The PDK used here is IHP SG13G2 with a modified .lib file: the timing, capacitance and power values were changed, while the .lef, .gds and wire RC files are unchanged. All results below are for the modified .lib, and differ from what the original PDK gives.

File: src/rtl/rot_pixel_fetch_if.sv
// Pixel-stream, frame-store and status signals of rot_pixel_fetch.
// ROT_TEST_PATTERN_EN adds the i_test select line.
interface rot_pixel_fetch_if;
  logic        i_frame_start;
  logic        i_valid;
  logic [9:0]  i_x;
  logic [9:0]  i_y;
  logic        i_rot_req;
  logic [1:0]  i_angle;
  logic        o_mem_rd;
  logic [15:0] o_mem_addr;
  logic [23:0] i_mem_rdata;
  logic        o_valid;
  logic [23:0] o_rgb;
  logic        o_pending;
  logic [1:0]  o_angle;
  logic [7:0]  o_frame_cnt;
`ifdef ROT_TEST_PATTERN_EN
  logic        i_test;
`endif

  // Master is the timing generator plus SRAM side; slave is the fetch stage.
  modport master (
`ifdef ROT_TEST_PATTERN_EN
    output i_test,
`endif
    output i_frame_start, i_valid, i_x, i_y, i_rot_req, i_angle, i_mem_rdata,
    input  o_mem_rd, o_mem_addr, o_valid, o_rgb, o_pending, o_angle, o_frame_cnt
  );

  modport slave (
`ifdef ROT_TEST_PATTERN_EN
    input  i_test,
`endif
    input  i_frame_start, i_valid, i_x, i_y, i_rot_req, i_angle, i_mem_rdata,
    output o_mem_rd, o_mem_addr, o_valid, o_rgb, o_pending, o_angle, o_frame_cnt
  );
endinterface

File: src/rtl/rot_pixel_fetch.sv
// Maps visible pixels into a rotated 256x256 window and fetches RGB from the frame store.
// Optional macro ROT_TEST_PATTERN_EN replaces in-window SRAM data with a coordinate pattern.
module rot_pixel_fetch #(
  parameter int          MEM_LAT    = 2,
  parameter int          WIN_X0     = 192,
  parameter int          WIN_Y0     = 112,
  parameter logic [23:0] BORDER_RGB = 24'h202020
) (
  input logic i_clk,
  input logic i_rst,
  rot_pixel_fetch_if.slave bus
);

  typedef enum logic {IDLE, RUN} state_t;

  state_t      state;
  logic [1:0]  pend_angle;
  logic [1:0]  eff_angle;
  logic        run_now;
  logic        in_win;
  logic        rd_now;
  logic [9:0]  x_off;
  logic [9:0]  y_off;
  logic [7:0]  u;
  logic [7:0]  v;
  logic [7:0]  row;
  logic [7:0]  col;
  logic [MEM_LAT:0] v_pipe;
  logic [MEM_LAT:0] w_pipe;

`ifdef ROT_TEST_PATTERN_EN
  logic [MEM_LAT:0] t_pipe;
  logic [15:0]      t_data [MEM_LAT+1];
`endif

  // A pixel in the frame-start cycle already sees the angle being applied.
  always_comb begin
    eff_angle = bus.o_angle;
    if (bus.i_frame_start) begin
      if (bus.i_rot_req)
        eff_angle = bus.i_angle;
      else if (bus.o_pending)
        eff_angle = pend_angle;
    end
  end

  assign run_now = (state == RUN) || bus.i_frame_start;

  always_comb begin
    x_off  = bus.i_x - 10'(WIN_X0);
    y_off  = bus.i_y - 10'(WIN_Y0);
    in_win = (bus.i_x >= 10'(WIN_X0)) && (x_off < 10'd256) &&
             (bus.i_y >= 10'(WIN_Y0)) && (y_off < 10'd256);
    u = x_off[7:0];
    v = y_off[7:0];
    row = v;
    col = u;
    case (eff_angle)
      2'd0: begin row = v;         col = u;         end
      2'd1: begin row = 8'd255 - u; col = v;         end
      2'd2: begin row = 8'd255 - v; col = 8'd255 - u; end
      default: begin row = u;      col = 8'd255 - v; end
    endcase
  end

`ifdef ROT_TEST_PATTERN_EN
  assign rd_now = bus.i_valid && in_win && run_now && !bus.i_test;
`else
  assign rd_now = bus.i_valid && in_win && run_now;
`endif

  // Frame sequencing: run state, angle pending/apply and frame counter.
  always_ff @(posedge i_clk or posedge i_rst) begin
    if (i_rst) begin
      state           <= IDLE;
      pend_angle      <= 2'd0;
      bus.o_pending   <= 1'b0;
      bus.o_angle     <= 2'd0;
      bus.o_frame_cnt <= 8'd0;
    end else begin
      if (bus.i_frame_start) begin
        state           <= RUN;
        bus.o_frame_cnt <= bus.o_frame_cnt + 8'd1;
        bus.o_angle     <= eff_angle;
        bus.o_pending   <= 1'b0;
        if (bus.i_rot_req)
          pend_angle <= bus.i_angle;
      end else if (bus.i_rot_req) begin
        pend_angle    <= bus.i_angle;
        bus.o_pending <= 1'b1;
      end
    end
  end

  // Read issue plus flag pipeline aligned with SRAM data return.
  always_ff @(posedge i_clk or posedge i_rst) begin
    if (i_rst) begin
      bus.o_mem_rd   <= 1'b0;
      bus.o_mem_addr <= 16'd0;
      v_pipe         <= '0;
      w_pipe         <= '0;
    end else begin
      bus.o_mem_rd <= rd_now;
      if (rd_now)
        bus.o_mem_addr <= {row, col};
      v_pipe <= {v_pipe[MEM_LAT-1:0], bus.i_valid && run_now};
      w_pipe <= {w_pipe[MEM_LAT-1:0], bus.i_valid && in_win && run_now};
    end
  end

`ifdef ROT_TEST_PATTERN_EN
  // Test-pattern select and coordinates ride alongside the read.
  always_ff @(posedge i_clk or posedge i_rst) begin
    if (i_rst) begin
      t_pipe <= '0;
      for (int i = 0; i <= MEM_LAT; i++)
        t_data[i] <= 16'd0;
    end else begin
      t_pipe    <= {t_pipe[MEM_LAT-1:0], bus.i_test};
      t_data[0] <= {col, row};
      for (int i = 1; i <= MEM_LAT; i++)
        t_data[i] <= t_data[i-1];
    end
  end
`endif

  always_ff @(posedge i_clk or posedge i_rst) begin
    if (i_rst) begin
      bus.o_valid <= 1'b0;
      bus.o_rgb   <= 24'd0;
    end else begin
      bus.o_valid <= v_pipe[MEM_LAT];
      if (w_pipe[MEM_LAT]) begin
`ifdef ROT_TEST_PATTERN_EN
        bus.o_rgb <= t_pipe[MEM_LAT] ? {t_data[MEM_LAT], 8'h80} : bus.i_mem_rdata;
`else
        bus.o_rgb <= bus.i_mem_rdata;
`endif
      end else if (v_pipe[MEM_LAT]) begin
        bus.o_rgb <= BORDER_RGB;
      end else begin
        bus.o_rgb <= 24'd0;
      end
    end
  end

endmodule

File: src/flat_wrapper.sv
// flat-port wrapper written by rule: the top's interface ports become plain ports
module rot_pixel_fetch_flat 
#(
  parameter int          MEM_LAT    = 2,
  parameter int          WIN_X0     = 192,
  parameter int          WIN_Y0     = 112,
  parameter logic [23:0] BORDER_RGB = 24'h202020
)
  (i_clk, i_rst, bus_i_frame_start, bus_i_valid, bus_i_x, bus_i_y, bus_i_rot_req, bus_i_angle, bus_i_mem_rdata, bus_o_mem_rd, bus_o_mem_addr, bus_o_valid, bus_o_rgb, bus_o_pending, bus_o_angle, bus_o_frame_cnt);
  rot_pixel_fetch_if bus_i ();
  input logic i_clk;
  input logic i_rst;
  input wire logic [$bits(bus_i.i_frame_start)-1:0] bus_i_frame_start;
  input wire logic [$bits(bus_i.i_valid)-1:0] bus_i_valid;
  input wire logic [$bits(bus_i.i_x)-1:0] bus_i_x;
  input wire logic [$bits(bus_i.i_y)-1:0] bus_i_y;
  input wire logic [$bits(bus_i.i_rot_req)-1:0] bus_i_rot_req;
  input wire logic [$bits(bus_i.i_angle)-1:0] bus_i_angle;
  input wire logic [$bits(bus_i.i_mem_rdata)-1:0] bus_i_mem_rdata;
  output wire logic [$bits(bus_i.o_mem_rd)-1:0] bus_o_mem_rd;
  output wire logic [$bits(bus_i.o_mem_addr)-1:0] bus_o_mem_addr;
  output wire logic [$bits(bus_i.o_valid)-1:0] bus_o_valid;
  output wire logic [$bits(bus_i.o_rgb)-1:0] bus_o_rgb;
  output wire logic [$bits(bus_i.o_pending)-1:0] bus_o_pending;
  output wire logic [$bits(bus_i.o_angle)-1:0] bus_o_angle;
  output wire logic [$bits(bus_i.o_frame_cnt)-1:0] bus_o_frame_cnt;
  assign bus_i.i_frame_start = bus_i_frame_start;
  assign bus_i.i_valid = bus_i_valid;
  assign bus_i.i_x = bus_i_x;
  assign bus_i.i_y = bus_i_y;
  assign bus_i.i_rot_req = bus_i_rot_req;
  assign bus_i.i_angle = bus_i_angle;
  assign bus_i.i_mem_rdata = bus_i_mem_rdata;
  assign bus_o_mem_rd = bus_i.o_mem_rd;
  assign bus_o_mem_addr = bus_i.o_mem_addr;
  assign bus_o_valid = bus_i.o_valid;
  assign bus_o_rgb = bus_i.o_rgb;
  assign bus_o_pending = bus_i.o_pending;
  assign bus_o_angle = bus_i.o_angle;
  assign bus_o_frame_cnt = bus_i.o_frame_cnt;
  rot_pixel_fetch #(.MEM_LAT(MEM_LAT), .WIN_X0(WIN_X0), .WIN_Y0(WIN_Y0), .BORDER_RGB(BORDER_RGB)) u_core (.i_clk(i_clk), .i_rst(i_rst), .bus(bus_i));
endmodule
File: config.mk
export PLATFORM = ihp-sg13g2
export DESIGN_NAME = rot_pixel_fetch_flat
export DESIGN_NICKNAME = d
export VERILOG_FILES = /design/src/rtl/rot_pixel_fetch_if.sv /design/src/rtl/rot_pixel_fetch.sv /design/src/flat_wrapper.sv
export SDC_FILE = /design/constraint.sdc
export NUM_CORES = 1
export LEC_CHECK = 0
export ABC_AREA = 1
export BUFFER_PORTS_ARGS = -buffer_cell sg13g2_buf_4
export CORE_MARGIN = 20
export CORE_UTILIZATION = 52
export CTS_BUF_LIST = sg13g2_buf_8
export CTS_CLUSTER_DIAMETER = 100
export CTS_CLUSTER_SIZE = 4
export DETAILED_ROUTE_END_ITERATION = 8
export LIB_FILES = /design/modified/sg13g2_stdcell_typ_1p20V_25C.lib
export PLACE_DENSITY = 0.8
export SLEW_MARGIN = 0
export SYNTH_ARGS = -nofsm -noshare
export SYNTH_HDL_FRONTEND = slang
export SYNTH_SLANG_ARGS = --single-unit
File: constraint.sdc
create_clock -name i_clk -period 2.2 [get_ports i_clk]
set_input_delay 0.22 -clock i_clk [delete_from_list [all_inputs] [get_ports i_clk]]
set_output_delay 0.22 -clock i_clk [all_outputs]
set_load 0.005 [all_outputs]
File: ihp-sg13g2_excerpts/config.mk
# Excerpt of ihp-sg13g2/config.mk
# A value set with ?= is a default, which the design's own settings replace.
export DONT_USE_CELLS += \
sg13g2_lgcp_1 \
sg13g2_sighold \
sg13g2_slgcp_1 \
sg13g2_dfrbp_2
export CORE_MARGIN ?= 17.5
export PLACE_DENSITY ?= 0.65
export MIN_ROUTING_LAYER    ?= Metal2
export MAX_ROUTING_LAYER    ?= Metal5
File: ihp-sg13g2_excerpts/tech.lef
# Excerpt of ihp-sg13g2/lef/sg13g2_tech.lef
LAYER Metal2
  TYPE ROUTING ;
  DIRECTION VERTICAL ;
  PITCH 0.48 ;
  WIDTH 0.20 ;
END Metal2
LAYER Metal3
  TYPE ROUTING ;
  DIRECTION HORIZONTAL ;
  PITCH 0.42 ;
  WIDTH 0.20 ;
END Metal3
LAYER Metal4
  TYPE ROUTING ;
  DIRECTION VERTICAL ;
  PITCH 0.48 ;
  WIDTH 0.20 ;
END Metal4
LAYER Metal5
  TYPE ROUTING ;
  DIRECTION HORIZONTAL ;
  PITCH 0.42 ;
  WIDTH 0.20 ;
END Metal5
# Excerpt of ihp-sg13g2/lef/sg13g2_stdcell.lef
SITE CoreSite
  CLASS CORE ;
  SIZE 0.48 BY 3.78 ;
END CoreSite
File: ihp-sg13g2_excerpts/setRC.tcl
# Excerpt of ihp-sg13g2/setRC.tcl
# Resistance in kohm and capacitance in pF, per um of wire. Final timing uses extracted values instead.
set_layer_rc -layer Metal2 -resistance 2.53519E-03 -capacitance 1.69121E-04
set_layer_rc -layer Metal3 -resistance 1.54329E-03 -capacitance 1.82832E-04
set_layer_rc -layer Metal4 -resistance 6.31424E-04 -capacitance 1.66454E-04
set_layer_rc -layer Metal5 -resistance 6.84051E-04 -capacitance 8.57431E-05
set_wire_rc -signal -resistance 2.07259E-03 -capacitance 1.73072E-04
set_wire_rc -clock -resistance 2.48603E-03 -capacitance 1.44812E-04
File: ihp-sg13g2_excerpts/modified/cells.lib
/* Modified .lib (not the original IHP SG13G2 values) */
/* An excerpt, not the whole library; the values are the modified ones that the flow read. Cells:
   for some kinds of gate, the type with the most total area after synthesis. Some cells of the
   worst setup path after layout are included. Delay tables are given for some arcs of that path,
   cut to the rows and columns near its slews and loads. Of an arc's conditions, only those that set
   its delay on the path are kept. Further tables are examples, with their first few index points
   only. Everything else is left out. */
/* /design/modified/sg13g2_stdcell_typ_1p20V_25C.lib (modified) */
library (sg13g2_stdcell_typ_1p20V_25C) {
  delay_model : table_lookup;
  capacitive_load_unit (1,pf);
  leakage_power_unit : "1pW";
  time_unit : "1ns";
  voltage_unit : "1V";
  nom_voltage : 1.2;
  power_lut_template (POWER_7x7ds1) {
    variable_1 : input_transition_time;
    variable_2 : total_output_net_capacitance;
  }
  lu_table_template (TIMING_DELAY_7x7ds1) {
    variable_1 : input_net_transition;
    variable_2 : total_output_net_capacitance;
  }
  power_lut_template (passive_POWER_7x1ds1) {
    variable_1 : input_transition_time;
  }
  cell (sg13g2_buf_1) {
    area : 7.2576;
    pin (X) {
      direction : "output";
      function : "A";
      timing () {
        related_pin : "A";
        timing_sense : positive_unate;
        timing_type : combinational;
        cell_rise (TIMING_DELAY_7x7ds1) {
          index_1 ("0.3294, 0.6408");
          index_2 ("0.0234, 0.039");
          values ( \
            "0.326353, 0.396359", \
            "0.400903, 0.470308" \
          );
        }
      }
    }
    pin (A) {
      direction : "input";
      capacitance : 0.00258026;
      rise_capacitance : 0.00261371;
      fall_capacitance : 0.00254682;
    }
  }
  cell (sg13g2_buf_8) {
    area : 23.5872;
    cell_leakage_power : 477.956;
    pin (X) {
      direction : "output";
      function : "A";
    }
    pin (A) {
      direction : "input";
      capacitance : 0.00976499;
      rise_capacitance : 0.00992809;
      fall_capacitance : 0.0096019;
    }
  }
  cell (sg13g2_dfrbpq_1) {
    area : 48.9888;
    cell_leakage_power : 377.782;
    pin (Q) {
      direction : "output";
      function : "IQ";
      timing () {
        related_pin : "CLK";
        timing_sense : non_unate;
        timing_type : rising_edge;
        cell_fall (TIMING_DELAY_7x7ds1) {
          index_1 ("0.0186, 0.0966");
          index_2 ("0.001, 0.0234, 0.039");
          values ( \
            "0.200571, 0.271853, 0.31685", \
            "0.249462, 0.320909, 0.366084" \
          );
        }
      }
    }
    pin (CLK) {
      direction : "input";
      capacitance : 0.00232653;
      rise_capacitance : 0.00249425;
      fall_capacitance : 0.00213085;
      internal_power () {
        rise_power (passive_POWER_7x1ds1) {
          index_1 ("0.0186, 0.0966");
          values ( \
            "0.00972118, 0.00938124" \
          );
        }
      }
    }
    pin (D) {
      direction : "input";
      capacitance : 0.00119248;
      rise_capacitance : 0.00118401;
      fall_capacitance : 0.00120096;
    }
    pin (RESET_B) {
      direction : "input";
      capacitance : 0.00427279;
      rise_capacitance : 0.00428114;
      fall_capacitance : 0.00426584;
    }
    ff (IQ,IQN) {
      clear : "RESET_B'";
      clocked_on : "CLK";
      next_state : "D";
    }
  }
  cell (sg13g2_inv_1) {
    area : 5.4432;
    cell_leakage_power : 54.1828;
    pin (Y) {
      direction : "output";
      function : "!(A)";
      timing () {
        related_pin : "A";
        timing_sense : negative_unate;
        timing_type : combinational;
        cell_rise (TIMING_DELAY_7x7ds1) {
          index_1 ("0.0186, 0.0966, 0.174");
          index_2 ("0.001, 0.0234, 0.039");
          values ( \
            "0.0318753, 0.13159, 0.198612", \
            "0.0617418, 0.197437, 0.26713", \
            "0.0766619, 0.249597, 0.327417" \
          );
        }
      }
    }
    pin (A) {
      direction : "input";
      capacitance : 0.00321154;
      rise_capacitance : 0.0032695;
      fall_capacitance : 0.0031536;
    }
  }
  cell (sg13g2_nand2_1) {
    area : 7.2576;
    cell_leakage_power : 97.4947;
    pin (Y) {
      direction : "output";
      function : "!(A*B)";
      timing () {
        related_pin : "A";
        timing_sense : negative_unate;
        timing_type : combinational;
        cell_fall (TIMING_DELAY_7x7ds1) {
          index_1 ("0.0966, 0.174, 0.3294");
          index_2 ("0.001, 0.0234");
          values ( \
            "0.0656347, 0.205343", \
            "0.0815581, 0.249486", \
            "0.103334, 0.318872" \
          );
        }
      }
      internal_power () {
        related_pin : "B";
        rise_power (POWER_7x7ds1) {
          index_1 ("0.0186, 0.0966, 0.174");
          index_2 ("0.001, 0.0234, 0.039");
          values ( \
            "0.00130434, 0.001403, 0.00138649", \
            "0.00120234, 0.00131197, 0.00131545", \
            "0.00128013, 0.00127074, 0.00129555" \
          );
        }
      }
    }
    pin (A) {
      direction : "input";
      capacitance : 0.00236646;
      rise_capacitance : 0.00240066;
      fall_capacitance : 0.00233226;
    }
    pin (B) {
      direction : "input";
      capacitance : 0.00244206;
      rise_capacitance : 0.00253874;
      fall_capacitance : 0.00234536;
    }
  }
  cell (sg13g2_nor2b_1) {
    area : 9.072;
    cell_leakage_power : 121.14;
    pin (Y) {
      direction : "output";
      function : "!(A+!B_N)";
      timing () {
        related_pin : "A";
        timing_sense : negative_unate;
        timing_type : combinational;
        cell_fall (TIMING_DELAY_7x7ds1) {
          index_1 ("0.0186, 0.0966");
          index_2 ("0.001, 0.0234, 0.039");
          values ( \
            "0.0231768, 0.0781353, 0.114704", \
            "0.045664, 0.126975, 0.16672" \
          );
        }
      }
      internal_power () {
        related_pin : "B_N";
        rise_power (POWER_7x7ds1) {
          index_1 ("0.0186, 0.0966");
          index_2 ("0.001, 0.0234, 0.039");
          values ( \
            "0.00327438, 0.0033999, 0.00339094", \
            "0.00319961, 0.00336028, 0.00343058" \
          );
        }
      }
    }
    pin (A) {
      direction : "input";
      capacitance : 0.00312812;
      rise_capacitance : 0.0032072;
      fall_capacitance : 0.00304905;
    }
    pin (B_N) {
      direction : "input";
      capacitance : 0.00242455;
      rise_capacitance : 0.00245686;
      fall_capacitance : 0.00239224;
    }
  }
  cell (sg13g2_o21ai_1) {
    area : 9.072;
    cell_leakage_power : 86.1152;
    pin (Y) {
      direction : "output";
      function : "!((A1+A2)*B1)";
      timing () {
        related_pin : "A2";
        timing_sense : negative_unate;
        timing_type : combinational;
        cell_rise (TIMING_DELAY_7x7ds1) {
          index_1 ("0.0186, 0.0966");
          index_2 ("0.001, 0.0234, 0.039");
          values ( \
            "0.0736896, 0.272619, 0.407907", \
            "0.110751, 0.31751, 0.453242" \
          );
        }
      }
      timing () {
        related_pin : "B1";
        timing_sense : negative_unate;
        timing_type : combinational;
        when : "(!A1 * A2)";
        cell_rise (TIMING_DELAY_7x7ds1) {
          index_1 ("0.0966, 0.174, 0.3294");
          index_2 ("0.0234, 0.039, 0.0648");
          values ( \
            "0.185543, 0.252858, 0.361911", \
            "0.231147, 0.303976, 0.415486", \
            "0.304386, 0.393034, 0.518052" \
          );
        }
      }
    }
    pin (A1) {
      direction : "input";
      capacitance : 0.00306811;
      rise_capacitance : 0.0031524;
      fall_capacitance : 0.00298382;
    }
    pin (A2) {
      direction : "input";
      capacitance : 0.00303995;
      rise_capacitance : 0.00321006;
      fall_capacitance : 0.00286983;
    }
    pin (B1) {
      direction : "input";
      capacitance : 0.00292076;
      rise_capacitance : 0.00300265;
      fall_capacitance : 0.00283887;
    }
  }
  cell (sg13g2_xnor2_1) {
    area : 14.5152;
    cell_leakage_power : 255.145;
    pin (Y) {
      direction : "output";
      function : "!(A^B)";
      timing () {
        related_pin : "A";
        timing_sense : non_unate;
        timing_type : combinational;
        cell_rise (TIMING_DELAY_7x7ds1) {
          index_1 ("0.0186, 0.0966");
          index_2 ("0.001, 0.0234, 0.039");
          values ( \
            "0.0788743, 0.270302, 0.400703", \
            "0.11881, 0.316945, 0.447875" \
          );
        }
      }
    }
    pin (A) {
      direction : "input";
      capacitance : 0.0062964;
      rise_capacitance : 0.00633358;
      fall_capacitance : 0.00625923;
    }
    pin (B) {
      direction : "input";
      capacitance : 0.00569891;
      rise_capacitance : 0.00572276;
      fall_capacitance : 0.00567505;
    }
  }
}
The following results are with the modified .lib, not the original.
* Yosys cells after proc, flatten, opt, wreduce, memory -nomap -nowiden *
Cells that the tools add are included.

cells by class
  mux-type cells = 9
  magnitude comparators = 4
  reduce and logical (&&, ||, !) cells = 9
  add/sub/neg operators = 5
  equal/unequal tests = 2

operators by type and width
  kind                                                                number
  one-hot mux 8 bit (3 select lines)                                  2
  two-way mux 24 bit                                                  1
  two-way mux 22 bit                                                  1
  less-than comparator 10 x 9 -> 1 bit, second input constant         2
  subtractor 8 bit, first input constant                              2
  greater-or-equal comparator 10 x 7 -> 1 bit, second input constant  1
  greater-or-equal comparator 10 x 8 -> 1 bit, second input constant  1
  subtractor 10 x 7 -> 10 bit, second input constant                  1
  subtractor 10 x 8 -> 10 bit, second input constant                  1
  adder 8 x 1 -> 8 bit, second input constant                         1
  logical AND 1 bit                                                   6
  two-way mux 2 bit                                                   3
  == test 2 x 1 -> 1 bit, second input constant                       1
  == test 2 bit, second input constant                                1
  zero test 2 bit                                                     1
  two-way mux 1 bit                                                   2
  nonzero test 2 bit                                                  1
  logical OR 1 bit                                                    1

storage, ports and cells
  input port bits = 51
  flip-flop bits (word level) = 62
  logic and storage cells = 40
  output and inout bits = 53

* Logic depth before layout (Yosys ltp) *
  depth after elaboration = 7
  depth in mapped cells = 11
  mapped depth without buffers = 11

* Worst setup path before layout *
Ideal clock, no wire load.

  path kind = register to register
  start = register u_core.bus.o_pending (netlist name)
  end = register u_core.bus.o_mem_addr[15] (netlist name)
  period minus slack after synthesis = 1.457 ns
  setup slack = 0.743 ns
  required time = 2.044 ns
  path buffers = 1
  data arrival time = 1.301 ns
  cell stages (with the launch flop) = 8
  cells stage by stage = dfrbpq_1 -> o21ai_1 -> nand2_1 -> o21ai_1 -> buf_8 -> nand3_1 -> nor2b_1 -> nor2b_1

on the way
  word-level cells in the longest chain between the ends = 5

ends and longest elaborated chain
  element                                      line                   source
  two-way mux 2 bit (*)                        rot_pixel_fetch.sv:42  else if (bus.o_pending)
  two-way mux 2 bit (*)                        rot_pixel_fetch.sv:40  if (bus.i_rot_req)
  two-way mux 2 bit (*)                        rot_pixel_fetch.sv:39  if (bus.i_frame_start) begin
  == test 2 bit, or another cell as far along  rot_pixel_fetch.sv:58  case (eff_angle)
  one-hot mux 8 bit (3 select lines) (*)       rot_pixel_fetch.sv:58

Every way passes the cells marked *; elsewhere a longest branch is shown, timed or not.
A chain may end at the register's enable or synchronous reset.

* Worst setup path in the final report *
  start = register u_core.bus.o_pending (netlist name)
  end = register u_core.bus.o_mem_addr[9] (netlist name)

on the way
  word-level cells in the longest chain between the ends = 5

ends and longest elaborated chain
  element                                      line
  two-way mux 2 bit (*)                        rot_pixel_fetch.sv:42
  two-way mux 2 bit (*)                        rot_pixel_fetch.sv:40
  two-way mux 2 bit (*)                        rot_pixel_fetch.sv:39
  == test 2 bit, or another cell as far along  rot_pixel_fetch.sv:58
  one-hot mux 8 bit (3 select lines) (*)       rot_pixel_fetch.sv:58

Marks and branches as above.

* Use of the excerpt's cells after synthesis *
cells by type
  cell             number  total area (µm²)
  dfrbpq_1         61      2988.3
  nand2_1          71      515.3
  nor2b_1          36      326.6
  inv_1            22      119.8
  o21ai_1          13      117.9
  xnor2_1          5       72.6
  buf_8            3       70.8
  buf_1            3       21.8
  other types (8)  96      832.8
  all cells        310     5065.8

* Cell delays on the worst setup path of the routed design *
With extracted wires. A load is pins plus wire; the timer also models wire resistance, so a delay can differ from the table's value at that load.

launch
  path kind = register to register
  launch clock arrival = 0.4017 ns

arc by arc
  cell      pins    edge in and out  input wire delay (ns)  input slew (ns)  fanout  load capacitance (pF)  cell delay (ns)  output arrival (ns)
  dfrbpq_1  CLK->Q  rise->fall       0.0000                 0.0466           3       0.0136                 0.2580           0.6598
  o21ai_1   A2->Y   fall->rise       0.0001                 0.0648           5       0.0218                 0.2844           0.9443
  nand2_1   A->Y    rise->fall       0.0003                 0.3052           2       0.0062                 0.1479           1.0924
  o21ai_1   B1->Y   fall->rise       0.0000                 0.1155           6       0.0283                 0.2181           1.3105
  buf_1     A->X    rise->rise       0.0005                 0.3853           8       0.0322                 0.3790           1.6899
  nand3_1   C->Y    rise->fall       0.0004                 0.2232           1       0.0034                 0.1535           1.8439
  nand2_1   A->Y    fall->rise       0.0000                 0.0852           1       0.0036                 0.0622           1.9060
  nor2b_1   A->Y    rise->fall       0.0000                 0.0522           1       0.0046                 0.0434           1.9494
  nor2_1    B->Y    fall->rise       0.0000                 0.0304           1       0.0021                 0.0481           1.9976

end of the path
  data arrival time = 1.9976 ns
  required time = 2.4522 ns
  setup slack = 0.4546 ns

The following results are with the modified .lib, not the original.
==> run summary <==
Sequential share of the synthesized area = 59.0%
Yosys cell types = 16
Vias = 2,465
Violated checks = max-fanout violations
Post-Layout Cell Count = 469
Largest net degree at the start of global routing = 17
Tap Count = 0
Layout area overhead = 44.3%
CTS root buf = buf_8
Hold crit path type = input pin to register
Most common cell after layout, fill and taps aside = buf_4
Worst EP arrival = 2.00 ns
TritonCTS buffer count = 17
Post-DRT Antenna Nets = 0
Most frequent cells in the layout = buf_4 (103), nand2_1 (71), dfrbpq_1 (61)
Final Util = 78.6%
Final critical-path share of the clock period = 79.3%
TNS Setup = 0 ns
Clock skew = 0.00417 ns
Clk slew on worst S/H paths = 0.05 ns
Core area = 0.00930 mm^2
Period minus WS final = 1.75 ns
# nets final = 519
Pint = 2.15 mW
Initial DRC Count = 143
Crit. End Element = register
Pre-CTS setup slack = 0.376 ns
Peak VDD IR = 4.19 mV
First-pass GRT wire length = 16,400 um
RSZ-0062 raised after global routing = false
Starting density of the core = 54.5%
Pwr Density = 375 mW/mm^2
I/O pins = 104
Max-fanout violation count = 1
First drt pass iteration count = 4
Worst-margin pin slew = 0.385 ns
Vias in the first global route = 2,451
Post-Syn Nets = 361
Mapped Area = 0.00507 mm^2
CTS H-Tree Depth = 4
Mapped Avg Cell Area = 16.3 um^2
Status = finished, violations left
DRC = 0
Fillers = 359
Initial antenna violation count = 0
Tot GR Track Use = 7.83%
Post-CTS sizing = 0
Dpl cells = 436
DPL Wire Length = 8720 um
Diode count = 0
Multi-input logic area = 0.00186 mm^2
Final worst slack = 0.455 ns
Worst setup path class = register to register
Via-to-Cell Ratio = 5.26
Std-Cell Rows = 25
Slew Viols, Final = 0
Comb power frac = 16.5%
Cells after Synth = 310
Req. time, crit path = 2.45 ns
Layout cell share with drive strength beyond 1 = 27.1%
Net Sw Frac = 21.4%
Synthesized flop and latch total = 61
Grt ovf = 0
Die H = 139 um
Leakage power = 177 nW
FF/Latch Area = 0.00299 mm^2
Final WL = 11,100 um
Sequential power share = 58.3%
# hold bufs at CTS = 1
Sw power = 588 uW
Max Clock Freq = 573 MHz
Worst-path maximum fanout = 8
Buffers on Ports = 103
Clk sink count = 61
CTS tree = done
RePlAce Congestion = 0.569
Total of max-cap violations = 0
Clk Latency, worst-skew pair = 0.41 ns
Yosys warns = 1
Die area = 0.0192 mm^2
Routed len/inst = 23.7 um
Number of setup buffers added after CTS = 0
Die width = 139 um
Max-slew headroom = 84.6%
CTS Buffer Depth = 2
Fin. Hold Viols = 0
Clk pwr share = 25.2%
Startpoint class of the critical path = register
Final-report setup violation count = 0
[power groups by stage]
stage               Combinational [mW]  Clock [mW]  Sequential (mW)
floorplan                        0.191           0             1.61
global placement                 0.438           0             1.62
detailed placement               0.450           0             1.62
CTS                              0.452       0.702             1.60
global route                     0.510       0.745             1.61
finish                           0.453       0.689             1.60
[sequential cells by signal, summed over array words and instances (netlist names)]
name / count
u_core.w_pipe: 3
u_core.bus.o_frame_cnt: 8
u_core.state: 1
u_core.bus.o_pending: 1
u_core.bus.o_rgb: 24
u_core.pend_angle: 2
u_core.bus.o_valid: 1
u_core.bus.o_angle: 2
u_core.v_pipe: 3
u_core.bus.o_mem_addr: 16
[cell type report]
class	count	share of cell area, %
Clock buffer	17	5.48
Clock inverter	3	0.223
Inverter	22	1.64
Multi-Input combinational cell	220	25.4
Sequential cell	61	40.9
Timing Repair Buffer	146	26.4
[per-layer routing]
layer / vias to the layer above / wire length (um) / track usage [%]
Metal2: 1077 / 5770 / 18.7
Metal1: 1341 / - / -
Metal4: 0 / 170 / 0
Metal3: 47 / 5190 / 13.3
Metal5: - / 0 / 0
[synthesized netlist by cell type]
cell      instances  area share [%]
nand2_1          71              10
dfrbpq_1         61              59
nor2_1           41             5.9
nor2b_1          36             6.4
inv_1            22             2.4
nand3_1          20             3.6
nor3_1           18             3.2
o21ai_1          13             2.3
nand2b_1          6             1.1
xnor2_1           5             1.4
xor2_1            5             1.4
nand2_2           4            0.86
buf_1             3            0.43
buf_8             3             1.4
buf_2             1            0.18
nand4_1           1            0.21
[kinds of logic (layout without fill, tap and decap cells)]
kind of cell,after synthesis,count (layout),synth area share (%)
simple gates,197,197,31.4
compound gates,13,13,2.33
buf+inv,29,188,4.37
xor+xnor,10,10,2.87
flops,61,61,59.0
[critical path, stage by stage (launching register included)]
cell and delay [ns]:
dfrbpq_1 0.26, o21ai_1 0.28, nand2_1 0.15, o21ai_1 0.22, buf_1 0.38, nand3_1 0.15
nand2_1 0.06, nor2b_1 0.04, nor2_1 0.05
[per-stage QoR]
step	hold slack [ns]	instance area, um^2	total power [mW]
2_1_floorplan	0.240	5070	1.80
3_3_place_gp	0.240	6680	2.05
3_5_place_dp	0.240	6680	2.07
4_1_cts	0.00123	7120	2.76
5_1_grt	-0.00843	7310	2.87
6_report	0.0146	7310	2.74
[path summary, 6_finish.rpt]
check,start,to,slack [ns],cells after the start
worst max-delay path,u_core.bus.o_pending,u_core.bus.o_mem_addr[9],0.45,8
max in group asynchronous,i_rst,u_core.bus.o_rgb[10],1.18,4
worst max register to register,u_core.bus.o_pending,u_core.bus.o_mem_addr[9],0.45,8
min in group asynchronous,i_rst,u_core.v_pipe[0],0.30,2
worst min-delay path,bus_i_mem_rdata[0],u_core.bus.o_rgb[0],0.01,2
worst min register to register,u_core.v_pipe[1],u_core.v_pipe[2],0.26,0
No activity file was read; power rests on OpenSTA's default activity.
